`src/rtl/fifo_wr_arbiter.sv`:
```
// fifo_wr_arbiter
// Round-robin arbiter that shares the single write port of a fifo among NREQ
// valid/ready producers. An owner keeps the port for up to BURST words, stalls
// while the fifo is full, and hands over to the next waiting requester in the
// same cycle it releases, so consecutive grants leave no idle cycle.
//
// Handshake: a producer raises req_valid[i] with req_data[i] and holds both
// stable until req_ready[i] is seen high at a clock edge; that edge is the
// transfer. valid never waits on ready, and ready is asserted only for the
// current owner while the fifo is not full.
//
// Ports:
//   clk, reset     clock; synchronous active-high reset
//   req_valid      per-requester valid
//   req_data       per-requester word, requester i at [i*WIDTH +: WIDTH]
//   req_ready      per-requester accept strobe
//   fifo_full      fifo q_full
//   fifo_wr_data   fifo wr_port
//   fifo_wr_req    fifo wr_req
//   busy           high while a requester owns the port (FSM state view)
//   grant_id       current owner, 0 when not busy
//
// Optional build macro FIFO_WR_ARBITER_STATS_EN adds:
//   stat_words     per-requester 16-bit saturating accepted-word counts
//   stat_stall     16-bit saturating count of owner-valid-but-fifo-full cycles
module fifo_wr_arbiter #(
    parameter int WIDTH = 16,
    parameter int NREQ  = 4,
    parameter int BURST = 4
) (
    input  logic                    clk,
    input  logic                    reset,
    input  logic [NREQ-1:0]         req_valid,
    input  logic [NREQ*WIDTH-1:0]   req_data,
    output logic [NREQ-1:0]         req_ready,
    input  logic                    fifo_full,
    output logic [WIDTH-1:0]        fifo_wr_data,
    output logic                    fifo_wr_req,
    output logic                    busy,
    output logic [$clog2(NREQ)-1:0] grant_id
`ifdef FIFO_WR_ARBITER_STATS_EN
    ,
    output logic [NREQ*16-1:0]      stat_words,
    output logic [15:0]             stat_stall
`endif
);
    localparam int IW = $clog2(NREQ);

    typedef enum logic {IDLE, OWN} state_t;

    state_t        state, state_next;
    logic [IW-1:0] owner, owner_next;
    logic [IW-1:0] last, last_next;
    logic [7:0]    cnt, cnt_next;

    logic             owner_valid;
    logic [WIDTH-1:0] owner_data;
    logic             xfer;
    logic             rel;
    logic [IW:0]      pick;

    // First valid requester searching base+1, base+2, ... modulo NREQ.
    // Result is {found, index}; base itself is visited last.
    function automatic logic [IW:0] rr_pick(input logic [NREQ-1:0] v,
                                            input logic [IW-1:0]   base);
        logic          found;
        logic [IW-1:0] idx;
        int            tgt;
        found = 1'b0;
        idx   = '0;
        for (int k = 1; k <= NREQ; k++) begin
            tgt = (int'(base) + k) % NREQ;
            for (int i = 0; i < NREQ; i++) begin
                if (!found && i == tgt && v[i]) begin
                    found = 1'b1;
                    idx   = IW'(i);
                end
            end
        end
        return {found, idx};
    endfunction

    // Owner's valid bit and data word.
    always_comb begin
        owner_valid = 1'b0;
        owner_data  = '0;
        for (int i = 0; i < NREQ; i++) begin
            if (owner == IW'(i)) begin
                owner_valid = req_valid[i];
                owner_data  = req_data[i*WIDTH +: WIDTH];
            end
        end
    end

    assign xfer = (state == OWN) && owner_valid && !fifo_full;
    // Release after the last word of a burst, or as soon as the owner has
    // nothing to offer (even while the fifo is full).
    assign rel  = (state == OWN) &&
                  ((xfer && cnt == 8'(BURST - 1)) || !owner_valid);

    assign fifo_wr_req  = xfer;
    assign fifo_wr_data = (state == OWN) ? owner_data : '0;
    assign busy         = (state == OWN);
    assign grant_id     = (state == OWN) ? owner : '0;

    always_comb begin
        req_ready = '0;
        for (int i = 0; i < NREQ; i++) begin
            req_ready[i] = xfer && (owner == IW'(i));
        end
    end

    always_comb begin
        state_next = state;
        owner_next = owner;
        last_next  = last;
        cnt_next   = cnt;
        pick       = '0;
        case (state)
            IDLE: begin
                if (|req_valid) begin
                    pick       = rr_pick(req_valid, last);
                    state_next = OWN;
                    owner_next = pick[IW-1:0];
                    cnt_next   = '0;
                end
            end
            OWN: begin
                if (xfer) begin
                    cnt_next = cnt + 8'd1;
                end
                if (rel) begin
                    // The old owner becomes lowest priority; re-arbitrate now
                    // so a waiting requester gets the very next cycle.
                    last_next = owner;
                    pick      = rr_pick(req_valid, owner);
                    cnt_next  = '0;
                    if (pick[IW]) begin
                        owner_next = pick[IW-1:0];
                    end else begin
                        state_next = IDLE;
                    end
                end
            end
            default: state_next = IDLE;
        endcase
    end

    always_ff @(posedge clk) begin
        if (reset) begin
            state <= IDLE;
            owner <= '0;
            last  <= IW'(NREQ - 1);
            cnt   <= '0;
        end else begin
            state <= state_next;
            owner <= owner_next;
            last  <= last_next;
            cnt   <= cnt_next;
        end
    end

`ifdef FIFO_WR_ARBITER_STATS_EN
    logic [15:0] words_r [NREQ];
    logic [15:0] stall_r;

    always_ff @(posedge clk) begin
        if (reset) begin
            for (int i = 0; i < NREQ; i++) begin
                words_r[i] <= '0;
            end
            stall_r <= '0;
        end else begin
            for (int i = 0; i < NREQ; i++) begin
                if (req_ready[i] && words_r[i] != 16'hFFFF) begin
                    words_r[i] <= words_r[i] + 16'd1;
                end
            end
            if ((state == OWN) && owner_valid && fifo_full && stall_r != 16'hFFFF) begin
                stall_r <= stall_r + 16'd1;
            end
        end
    end

    always_comb begin
        stat_words = '0;
        for (int i = 0; i < NREQ; i++) begin
            stat_words[i*16 +: 16] = words_r[i];
        end
    end

    assign stat_stall = stall_r;
`endif

endmodule

```
`config.mk`:
```
export PLATFORM = asap7
export DESIGN_NAME = fifo_wr_arbiter
export DESIGN_NICKNAME = d
export VERILOG_FILES = /design/src/rtl/fifo_wr_arbiter.sv
export SDC_FILE = /design/constraint.sdc
export NUM_CORES = 1
export LEC_CHECK = 0
export BUFFER_PORTS_ARGS = -buffer_cell BUFx2_ASAP7_75t_R
export CAP_MARGIN = 20
export CORE_UTILIZATION = 39
export CORNER = TC
export DETAILED_ROUTE_END_ITERATION = 10
export PLACE_DENSITY_LB_ADDON = 0.15
export SLEW_MARGIN = 20
export SYNTH_ARGS = -nofsm -noshare
export SYNTH_HDL_FRONTEND = slang
export SYNTH_SLANG_ARGS = --single-unit
```
`constraint.sdc`:
```
# times in ps, capacitances in fF
create_clock -name clk -period 390 [get_ports clk]
set_input_delay 97.5 -clock clk [delete_from_list [all_inputs] [get_ports clk]]
set_output_delay 97.5 -clock clk [all_outputs]
set_load 0.5 [all_outputs]
```
# After elaboration in Yosys (flattened, before gate mapping)
# Index checks and enable logic that the tools add are counted.
# op_classes
addsub,9
eq_ne,32
mux,145
n_bitwise,9
reduce_logical,124
# op_table
operator,count
$logic_not A32 Y1,8
$mux W1,102
$mux W16,5
$logic_and A1 B1 Y1,70
$mux W2,32
$eq A3 B3 Y1 const A,16
$logic_not A1 Y1,32
$eq A2 B3 Y1 const A,8
$mux W8,3
$pmux W8 S2,1
$reduce_or A2 Y1,8
$add A2 B1 Y2 const B,4
$add A2 B2 Y2 const B,4
$add A8 B1 Y8 const B,1
$and A1 B1 Y1 const A,8
$eq A8 B2 Y1 const B,1
$eq A2 B2 Y1 const B,2
$ne A2 B1 Y1 const B,2
$pmux W2 S2,1
$reduce_and A2 Y1,2
$reduce_or A4 Y1,1
$ne A3 B1 Y1 const B,1
$reduce_and A3 Y1,1
$eq A2 B1 Y1 const B,1
5 further kinds,5
# totals
reg_bits,13
inputBits,71
word_cells,323

# Depth between registers and ports, before layout
# Gate-level depths: netlist of run 1.
# depth
ltp_word,105
ltp_mapped,7

# Worst setup path before layout of run 1
# No wires, ideal clock.
# synth_timing
kind,input port to output port
start,input port req_valid[1]
end,output port req_ready[3]
arrival_time_ps,251.3
path_slack_ps,41.2
cell_stages,6
path_cell_list,BUFx3 -> AND2x2 -> AOI211x1 -> OR3x2 -> OR4x1 -> INVx1
# synth_via
elab_chain_cells,6
# synth_lines
item,line_no,rtl
from (decl),33,"input logic [NREQ-1:0] req_valid,"
$mux W1 (3 in series),88,if (owner == IW'(i)) begin
$logic_and A1 B1 Y1 (2 in series),95,assign xfer = (state == OWN) && owner_valid && !fifo_full;
$logic_and A1 B1 Y1,109,req_ready[i] = xfer && (owner == IW'(i));
to (decl),35,"output logic [NREQ-1:0] req_ready,"
# No other way between the ends.

# Worst setup path after layout of run 1
# layout_timing
start,register owner[1]
end,output port req_ready[0]
# layout_via
elab_chain_cells,8
word_cells_on_any_way,11
cone_classes,3 x eq/ne; 4 x mux; 4 x reduce/logical
# layout_lines
item,line_no,rtl
from (decl),52,"logic [IW-1:0] owner, owner_next;"
from (signal assigned),157,owner <= owner_next;
$logic_not A2 Y1,"88, 109",
$mux W1 (4 in series),88,
$logic_and A1 B1 Y1 (2 in series),95,
$logic_and A1 B1 Y1 *,109,
# Every way passes the cells marked *; elsewhere a longest branch is shown, timed or not.

==> results of run 1 <==
[synthesized netlist by cell type, types with 3 or more instances]
| cell | count |
|---|---|
| AND2x2 | 36 |
| AND3x1 | 10 |
| AO21x1 | 49 |
| AOI211x1 | 3 |
| BUFx2 | 13 |
| DFFHQNx1 | 13 |
| INVx1 | 13 |
| NAND2x1 | 7 |
| NOR2x1 | 14 |
| OA211x2 | 23 |
| OA21x2 | 5 |
| OR2x2 | 23 |
| OR4x1 | 5 |
[critical path: cells and delay by family, from the launching register on]
| family | cells | cell delay (ps) |
|---|---|---|
| and+or+nand+nor | 4 | 109 |
| buffers and inverters | 1 | 18 |
| AOI/OAI and AO/OA | 1 | 39 |
| DFF | 1 | 78 |
[power breakdown]
group / leakage, nW / internal [mW] / total [mW] / switching, mW
Sequential: 2.93 / 0.0426 / 0.0459 / 0.00328
Combinational: 26.2 / 0.0649 / 0.108 / 0.0430
Clock: 0.273 / 0.0104 / 0.0237 / 0.0133
[kinds of logic after synthesis]
| kind of cell | synth area share [%] |
|---|---|
| AOI/OAI and AO/OA | 36.5 |
| xor gates and xnor gates | 1.98 |
| buffers and inverters | 8.26 |
| DFF | 15.6 |
| and+or+nand+nor | 37.7 |
[registers in the layout, indices dropped and copies added (netlist names)]
| signal | count |
|---|---|
| busy | 1 |
| cnt | 8 |
| owner | 2 |
| last | 2 |
[metrics by stage]
| stage | power, mW | setup TNS [ps] | cells | setup WS [ps] |
|---|---|---|---|---|
| 6_report | 0.178 | 0 | 385 | 3.45 |
| 3_3_place_gp | 0.153 | 0 | 379 | 15.8 |
| 2_1_floorplan | 0.128 | 0 | 236 | 41.2 |
| 3_5_place_dp | 0.153 | 0 | 379 | 14.7 |
| 4_1_cts | 0.177 | 0 | 384 | 1.81 |
| 5_1_grt | 0.185 | -38.2 | 385 | -6.48 |
[final cells by class]
| class | instances | area share, % |
|---|---|---|
| flip-flops and latches | 13 | 11.5 |
| inverters | 14 | 1.95 |
| clock buffers | 4 | 0.884 |
| multi-input cells | 192 | 56.2 |
| repair buffers | 106 | 24.4 |
| well taps | 56 | 4.95 |
[metal layers]
metal,wire [um],up-vias,track usage [%]
M4,52,70,2.36
M3,262,134,13.4
M2,213,1185,14.9
M1,-,1010,-
M6,0,0,0
M5,84,0,6.80
M7,0,-,0
[worst min-delay path by stage]
stage	end	slack, ps
floorplan	cnt[0]$_SDFFE_PP0P_	67
global placement	cnt[0]$_SDFFE_PP0P_	71
detailed placement	cnt[0]$_SDFFE_PP0P_	72
CTS	cnt[0]$_SDFFE_PP0P_	71
global route	cnt[0]$_SDFFE_PP0P_	74
finish	cnt[0]$_SDFFE_PP0P_	72
[timing repair]
item                                    CTS  global route
gates resized for setup                   3             6
cloned                                    0             0
hold buffers                              0             0
setup buffers                             1             1
endpoints found under the setup margin   20            20
pin swaps                                 0             1
==> flow_summary.ini, run 1 <==
[floorplanning]
rows = 28
dieHeight_um = 9.90
coreArea_um2 = 59.2
start_util_pct = 41.1
fp.dieArea_um2 = 98.0
die_x_um = 9.90
io_pins = 95

[cells_and_area]
syn_to_final_growth_pct = 35.4
n_antenna_cell = 0
fillers = 390
ff_latch_area_um2 = 3.81
layout-drive-gt1-share_pct = 62.0
final_util_pct = 55.7
final_common_cell = BUFx2
design_area_um2 = 33.0
multi_input_area_um2 = 18.5
most-common-layout-cells = BUFx2 (97), AO21x1 (49), AND2x2 (36)
nets = 401

[detailed_routing]
drc = 0
num_vias = 2399
drt-initial-drc-count = 63
routed_wirelength_um = 614
ant_nets = 0
vias_per_cell = 6.23
route.detailed.wl_per_inst_um = 1.59
firstDrtPassIters = 3

[global_routing]
overflow = 0
grt_pass1_vias = 2379
grt_max_degree = 37
grt_pass1_wl_um = 982
grtUsageTotal_pct = 7.55

[logic_synthesis]
synth_top_cell_area_share_pct = 17.6
synth_seq_cells = 13
netlist-cell-type-count = 28
synth_async_sr_flop_share_pct = 0
yosys.area.top_type = AO21x1
synth_fp_nets = 307
yosysWarnings = 1
ys_seq_area_share_pct = 15.6
synthFlopType = DFFHQNx1
synthesis.area_um2 = 24.3
syn_inst = 236
yosys-top-cells-area = AO21x1 (18%), DFFHQNx1 (16%), AND2x2 (13%)
synth.avg_cell_area_um2 = 0.103

[power]
leakage_nw = 29.4
peakVddDrop_uv = 1120
p_per_area_nw_per_um2 = 5380

[worst_setup_path]
path_class = flip-flop to primary output
r2r_slack_ps = 107
cpMaxStageDelayCell = DFFHQNx2
crit_start = owner[1]$_SDFFE_PP0P_
crit_path_end_kind = primary output
max_stage_delay_ps = 78
r2r_cells = 6
cp-endpoint = req_ready[0]
critPathRequiredTime_ps = 293
crit_path_max_fanout = 7
crit_path_cell_trace = NAND2x1 -> OA211x2 -> OR3x2 -> NOR2x1 -> AND3x1 -> BUFx2
arrival_ps = 289
timing.rr.start = owner[1]$_SDFFE_PP0P_
timing.rr.end = cnt[3]$_SDFFE_PP0P_
start_kind = flip-flop

[clock_network]
tritoncts = done
cts.reportedPaths.clkPinSlew_ps = 26
cts_made_buffers = 3
clock_sinks = 13
root_buffer = BUFx2
clk_latency_ps = 42
cts_max_level = 1
clk_path_buf_depth = 2

[hold_path]
hold_depth = 1
hold_class = flip-flop to flip-flop
hold_start = cnt[0]$_SDFFE_PP0P_

[sta]
finalHoldViolations = 0
fin_crit_sh_pct = 99.1
skew_ps = 3.26
slew_headroom_pct = 61.9
fmax_mhz = 2590
finalSetupViolCount = 0
slew_violations = 0
rsz0062_at_grt = true
worst_hold_slack_ps = 72.2
worstMarginPinSlew_ps = 122
period_needed_ps = 387

[place]
place_congestion = 0.538
post-dp-hpwl_um = 494
port_buffers = 94
placed_area_um2 = 32.3

[job]
drv_cap = 0

[outcome]
status = complete, no violations
No activity file was read; power rests on OpenSTA's default activity.
==> run 2, diff against run 1 <==
--- a/config.mk
+++ b/config.mk
@@ -11,6 +11,7 @@
 export CORNER = TC
 export DETAILED_ROUTE_END_ITERATION = 10
 export PLACE_DENSITY_LB_ADDON = 0.15
+export RECOVER_POWER = 50
 export SLEW_MARGIN = 20
 export SYNTH_ARGS = -nofsm -noshare
 export SYNTH_HDL_FRONTEND = slang
==> flow_summary.ini, run 2 (same netlist as run 1, synthesis figures left out) <==
[clock_network]
clk_path_buf_depth = 2
root_buffer = BUFx2
clock_sinks = 13
holdBufCountCts = 0
cts_made_buffers = 3
clk_latency_ps = 42
tritoncts = done
cts.reportedPaths.clkPinSlew_ps = 26
cts_max_level = 1

[cells_and_area]
fin_cells = 385
most-common-layout-cells = BUFx2 (98), AO21x1 (49), AND2x2 (36)
regMostFlops = cnt
n_antenna_cell = 0
final_common_cell = BUFx2
nets = 401
design_area_um2 = 33.0
layout-drive-gt1-share_pct = 62.0
top_regs = cnt x8, last x2, owner x2
syn_to_final_growth_pct = 35.4
largest_reg_flops = 8

[detailed_routing]
num_vias = 2399
firstDrtPassIters = 3
route.detailed.wl_per_inst_um = 1.59
drc = 0
routed_wirelength_um = 614
ant_nets = 0
drt-initial-drc-count = 63
vias_per_cell = 6.23

[floorplanning]
dieHeight_um = 9.90
io_pins = 95
die_x_um = 9.90
start_util_pct = 41.1
rows = 28
coreArea_um2 = 59.2
fp.dieArea_um2 = 98.0

[worst_setup_path]
timing.rr.end = cnt[3]$_SDFFE_PP0P_
timing.rr.start = owner[1]$_SDFFE_PP0P_
arrival_ps = 289
r2r_slack_ps = 107
critPathRequiredTime_ps = 293
start_kind = flip-flop
crit_path_end_kind = primary output
r2r_cells = 6
path_class = flip-flop to primary output
crit_path_max_fanout = 7

[power]
peakVddDrop_uv = 1120
total_power_mw = 0.178
p_per_area_nw_per_um2 = 5380
leakage_nw = 29.4

[hold_path]
hold_class = flip-flop to flip-flop
min_to = cnt[0]$_SDFFE_PP0P_
hold_start = cnt[0]$_SDFFE_PP0P_
hold_depth = 1

[sta]
slew_headroom_pct = 61.9
fmax_mhz = 2590
slew_violations = 0
worstMarginPinSlew_ps = 122
finalSetupViolCount = 0
finalHoldViolations = 0
rsz0062_at_grt = true
fin_crit_sh_pct = 99.1
period_needed_ps = 387
skew_ps = 3.26

[global_routing]
overflow = 0
grtUsageTotal_pct = 7.55
grt_pass1_wl_um = 982
grt_max_degree = 37
grt_pass1_vias = 2379

[outcome]
status = complete, no violations

[place]
post-dp-hpwl_um = 494
port_buffers = 94
placed_area_um2 = 32.3
dp.cells = 379
place_congestion = 0.538

[job]
drv_cap = 0
## run 2: cell types whose count changed in the layout (fill, tap and decap cells not counted)
cell,change
BUFx2,+1
BUFx3,-1
## run 2: worst max path at each step
stage	from	end	slack [ps]
floorplan	req_valid[1]	req_ready[3]	41
global placement	req_valid[0]	req_ready[3]	16
detailed placement	req_valid[0]	req_ready[3]	15
CTS	owner[0]$_SDFFE_PP0P_	fifo_wr_data[8]	2
global route	owner[1]$_SDFFE_PP0P_	req_ready[3]	-6
finish	owner[1]$_SDFFE_PP0P_	req_ready[0]	3
## run 2: timing repair
| action | CTS | global route |
|---|---|---|
| endpoints found under the setup margin | 20 | 20 |
| pin swaps | 0 | 1 |
| hold endpoints to repair | 0 | 0 |
| setup buffers | 1 | 1 |
| resized for setup | 3 | 6 |
## run 2: critical path: stages, from the launching register on
cell      delay (ps)
DFFHQNx2          78
NAND2x1           13
OA211x2           39
OR3x2             47
NOR2x1            22
AND3x1            27
BUFx2             18
## run 2: layout make-up
cell class                 instances  area, um2
tap                               56       1.63
clock buffer                       4      0.292
timing repair buffer             106       8.05
fill                             389       26.2
inverter                          14      0.642
multi-input combinational        192       18.5
sequential                        13       3.81
## run 2: stage by stage
stage               hold slack [ps]  util, %  setup TNS [ps]  setup WS (ps)
detailed placement             71.6     54.6               0           14.7
CTS                            71.4     55.4               0           1.81
floorplan                      67.3        -               0           41.2
global placement               70.7     54.6               0           15.8
global route                   73.9     55.7           -38.2          -6.48
finish                         72.2     55.7               0           3.45
## run 2: metal layers
layer  GRT usage, %  wire length [um]  part of all wire [%]  vias to the layer above
M4             2.36                52                   8.5                       70
M1                -                 -                     -                     1010
M2             14.9               214                    35                     1185
M3             13.4               262                    43                      134
M6                0                 0                     0                        0
M7                0                 0                     0                        -
M5             6.80                84                    14                        0
## run 2: where the power goes
group	leakage [nW]	switching [mW]	internal (mW)
clock	0.273	0.0133	0.0104
sequential	2.93	0.00328	0.0426
combinational	26.2	0.0430	0.0648
==> run 3, diff against run 2 <==
--- a/config.mk
+++ b/config.mk
@@ -5,11 +5,11 @@
 export SDC_FILE = /design/constraint.sdc
 export NUM_CORES = 1
 export LEC_CHECK = 0
-export BUFFER_PORTS_ARGS = -buffer_cell BUFx2_ASAP7_75t_R
 export CAP_MARGIN = 20
 export CORE_UTILIZATION = 39
 export CORNER = TC
 export DETAILED_ROUTE_END_ITERATION = 10
+export DONT_BUFFER_PORTS = 1
 export PLACE_DENSITY_LB_ADDON = 0.15
 export RECOVER_POWER = 50
 export SLEW_MARGIN = 20
==> flow_summary.ini, run 3 (same netlist as run 1, synthesis figures left out) <==
[cells_and_area]
layout-drive-gt1-share_pct = 45.2
n_antenna_cell = 0
final_common_cell = AO21x1
nets = 302
largest_reg_flops = 8
top_regs = cnt x8, last x2, owner x2
regMostFlops = cnt
most-common-layout-cells = AO21x1 (49), AND2x2 (36), OA211x2 (23), OR2x2 (23), NOR2x1 (14)
fillers = 341
syn_to_final_growth_pct = 5.33

[global_routing]
grt_max_degree = 37
grtUsageTotal_pct = 6.74
grt_pass1_vias = 1925
overflow = 0
grt_pass1_wl_um = 884

[sta]
skew_ps = 4.10
slew_headroom_pct = 60.3
fin_crit_sh_pct = 96.9
worstMarginPinSlew_ps = 127
finalSetupViolCount = 0
setup_tns_ps = 0
period_needed_ps = 378
fmax_mhz = 2650
rsz0062_at_grt = false
finalHoldViolations = 0
slew_violations = 0
setup_slack_ps = 12.0

[place]
place_congestion = 0.534
port_buffers = 0
dp_slack_ps = 45.9
post-dp-hpwl_um = 443

[floorplanning]
io_pins = 95
die_x_um = 9.90
dieHeight_um = 9.90
coreArea_um2 = 59.2
rows = 28
start_util_pct = 41.1
fp.dieArea_um2 = 98.0

[clock_network]
root_buffer = BUFx2
holdBufCountCts = 0
cts.reportedPaths.clkPinSlew_ps = 27
clock_sinks = 13
cts.repair.resized = 0
clk_path_buf_depth = 2
tritoncts = done
clk_latency_ps = 43
cts_max_level = 1
cts_made_buffers = 3
cts_setup_buffers = 0

[worst_setup_path]
path_class = flip-flop to primary output
critPathRequiredTime_ps = 293
cpMaxStageDelayCell = DFFHQNx2
crit_path_max_fanout = 31
crit_start = owner[1]$_SDFFE_PP0P_
cp_num_buf_inv = 1
crit_path_cell_trace = BUFx4f -> AND2x2 -> AO21x1 -> OR2x2 -> OA211x2
timing.rr.start = owner[0]$_SDFFE_PP0P_
critical_path.top_delay_family = flip-flops
arrival_ps = 280
start_kind = flip-flop
max_stage_delay_ps = 81
crit_path_end_kind = primary output

[power]
p_per_area_nw_per_um2 = 6270
peakVddDrop_uv = 1010
leakage_nw = 21.7
total_power_mw = 0.161

[detailed_routing]
drc = 0
vias_per_cell = 7.02
firstDrtPassIters = 4
drt-initial-drc-count = 52
route.detailed.wl_per_inst_um = 1.96
num_vias = 2009
routed_wirelength_um = 560
ant_nets = 0

[hold_path]
hold_start = reset
hold_class = input port to flip-flop

[job]
drv_cap = 0

[outcome]
status = complete, no violations
==> run 3: cell types whose count changed in the layout (fill, tap and decap cells not counted), sizes merged <==
cell	before	now
BUF	110	11
==> run 3: through the flow <==
step / utilization, % / instance area, um2 / hold slack (ps) / cells
2_1_floorplan: - / 24.3 / 67.3 / 236
3_3_place_gp: 42.6 / 25.2 / 70.1 / 282
5_1_grt: 43.3 / 25.6 / 39.5 / 286
4_1_cts: 43.3 / 25.6 / 40.9 / 286
6_report: 43.3 / 25.6 / 42.0 / 286
3_5_place_dp: 42.6 / 25.2 / 69.4 / 282
==> run 3: final timing paths <==
| kind | end | slack, ps | cells after the start |
|---|---|---|---|
| worst max-delay path | fifo_wr_data[13] | 12 | 5 |
| worst min-delay path | cnt[3]$_SDFFE_PP0P_ | 42 | 1 |
| worst max register to register | cnt[6]$_SDFFE_PP0P_ | 104 | 6 |
| worst min register to register | cnt[0]$_SDFFE_PP0P_ | 68 | 1 |
==> run 3: area by class of cell <==
type / instances / area (um2) / share of cell area [%]
Multi-Input combinational cell: 192 / 18.5 / 72.3
Clock buffer: 4 / 0.423 / 1.65
Timing Repair Buffer: 7 / 0.612 / 2.39
Tap cell: 56 / 1.63 / 6.37
Sequential cell: 13 / 3.81 / 14.8
Inverter: 14 / 0.627 / 2.44
==> run 3: per-layer routing <==
metal,global-route usage [%],wire length (um),vias up
M2,14.5,206,1008
M5,4.13,54,0
M4,3.14,57,60
M1,-,-,812
M3,11.6,242,129
M6,0,0,0
M7,0,0,-
==> run 3: where the power goes <==
part           switching (mW)  internal (mW)  total, mW
Clock                  0.0137         0.0186     0.0323
Sequential            0.00304         0.0426     0.0457
Combinational          0.0358         0.0471     0.0830
Total                  0.0525          0.108      0.161
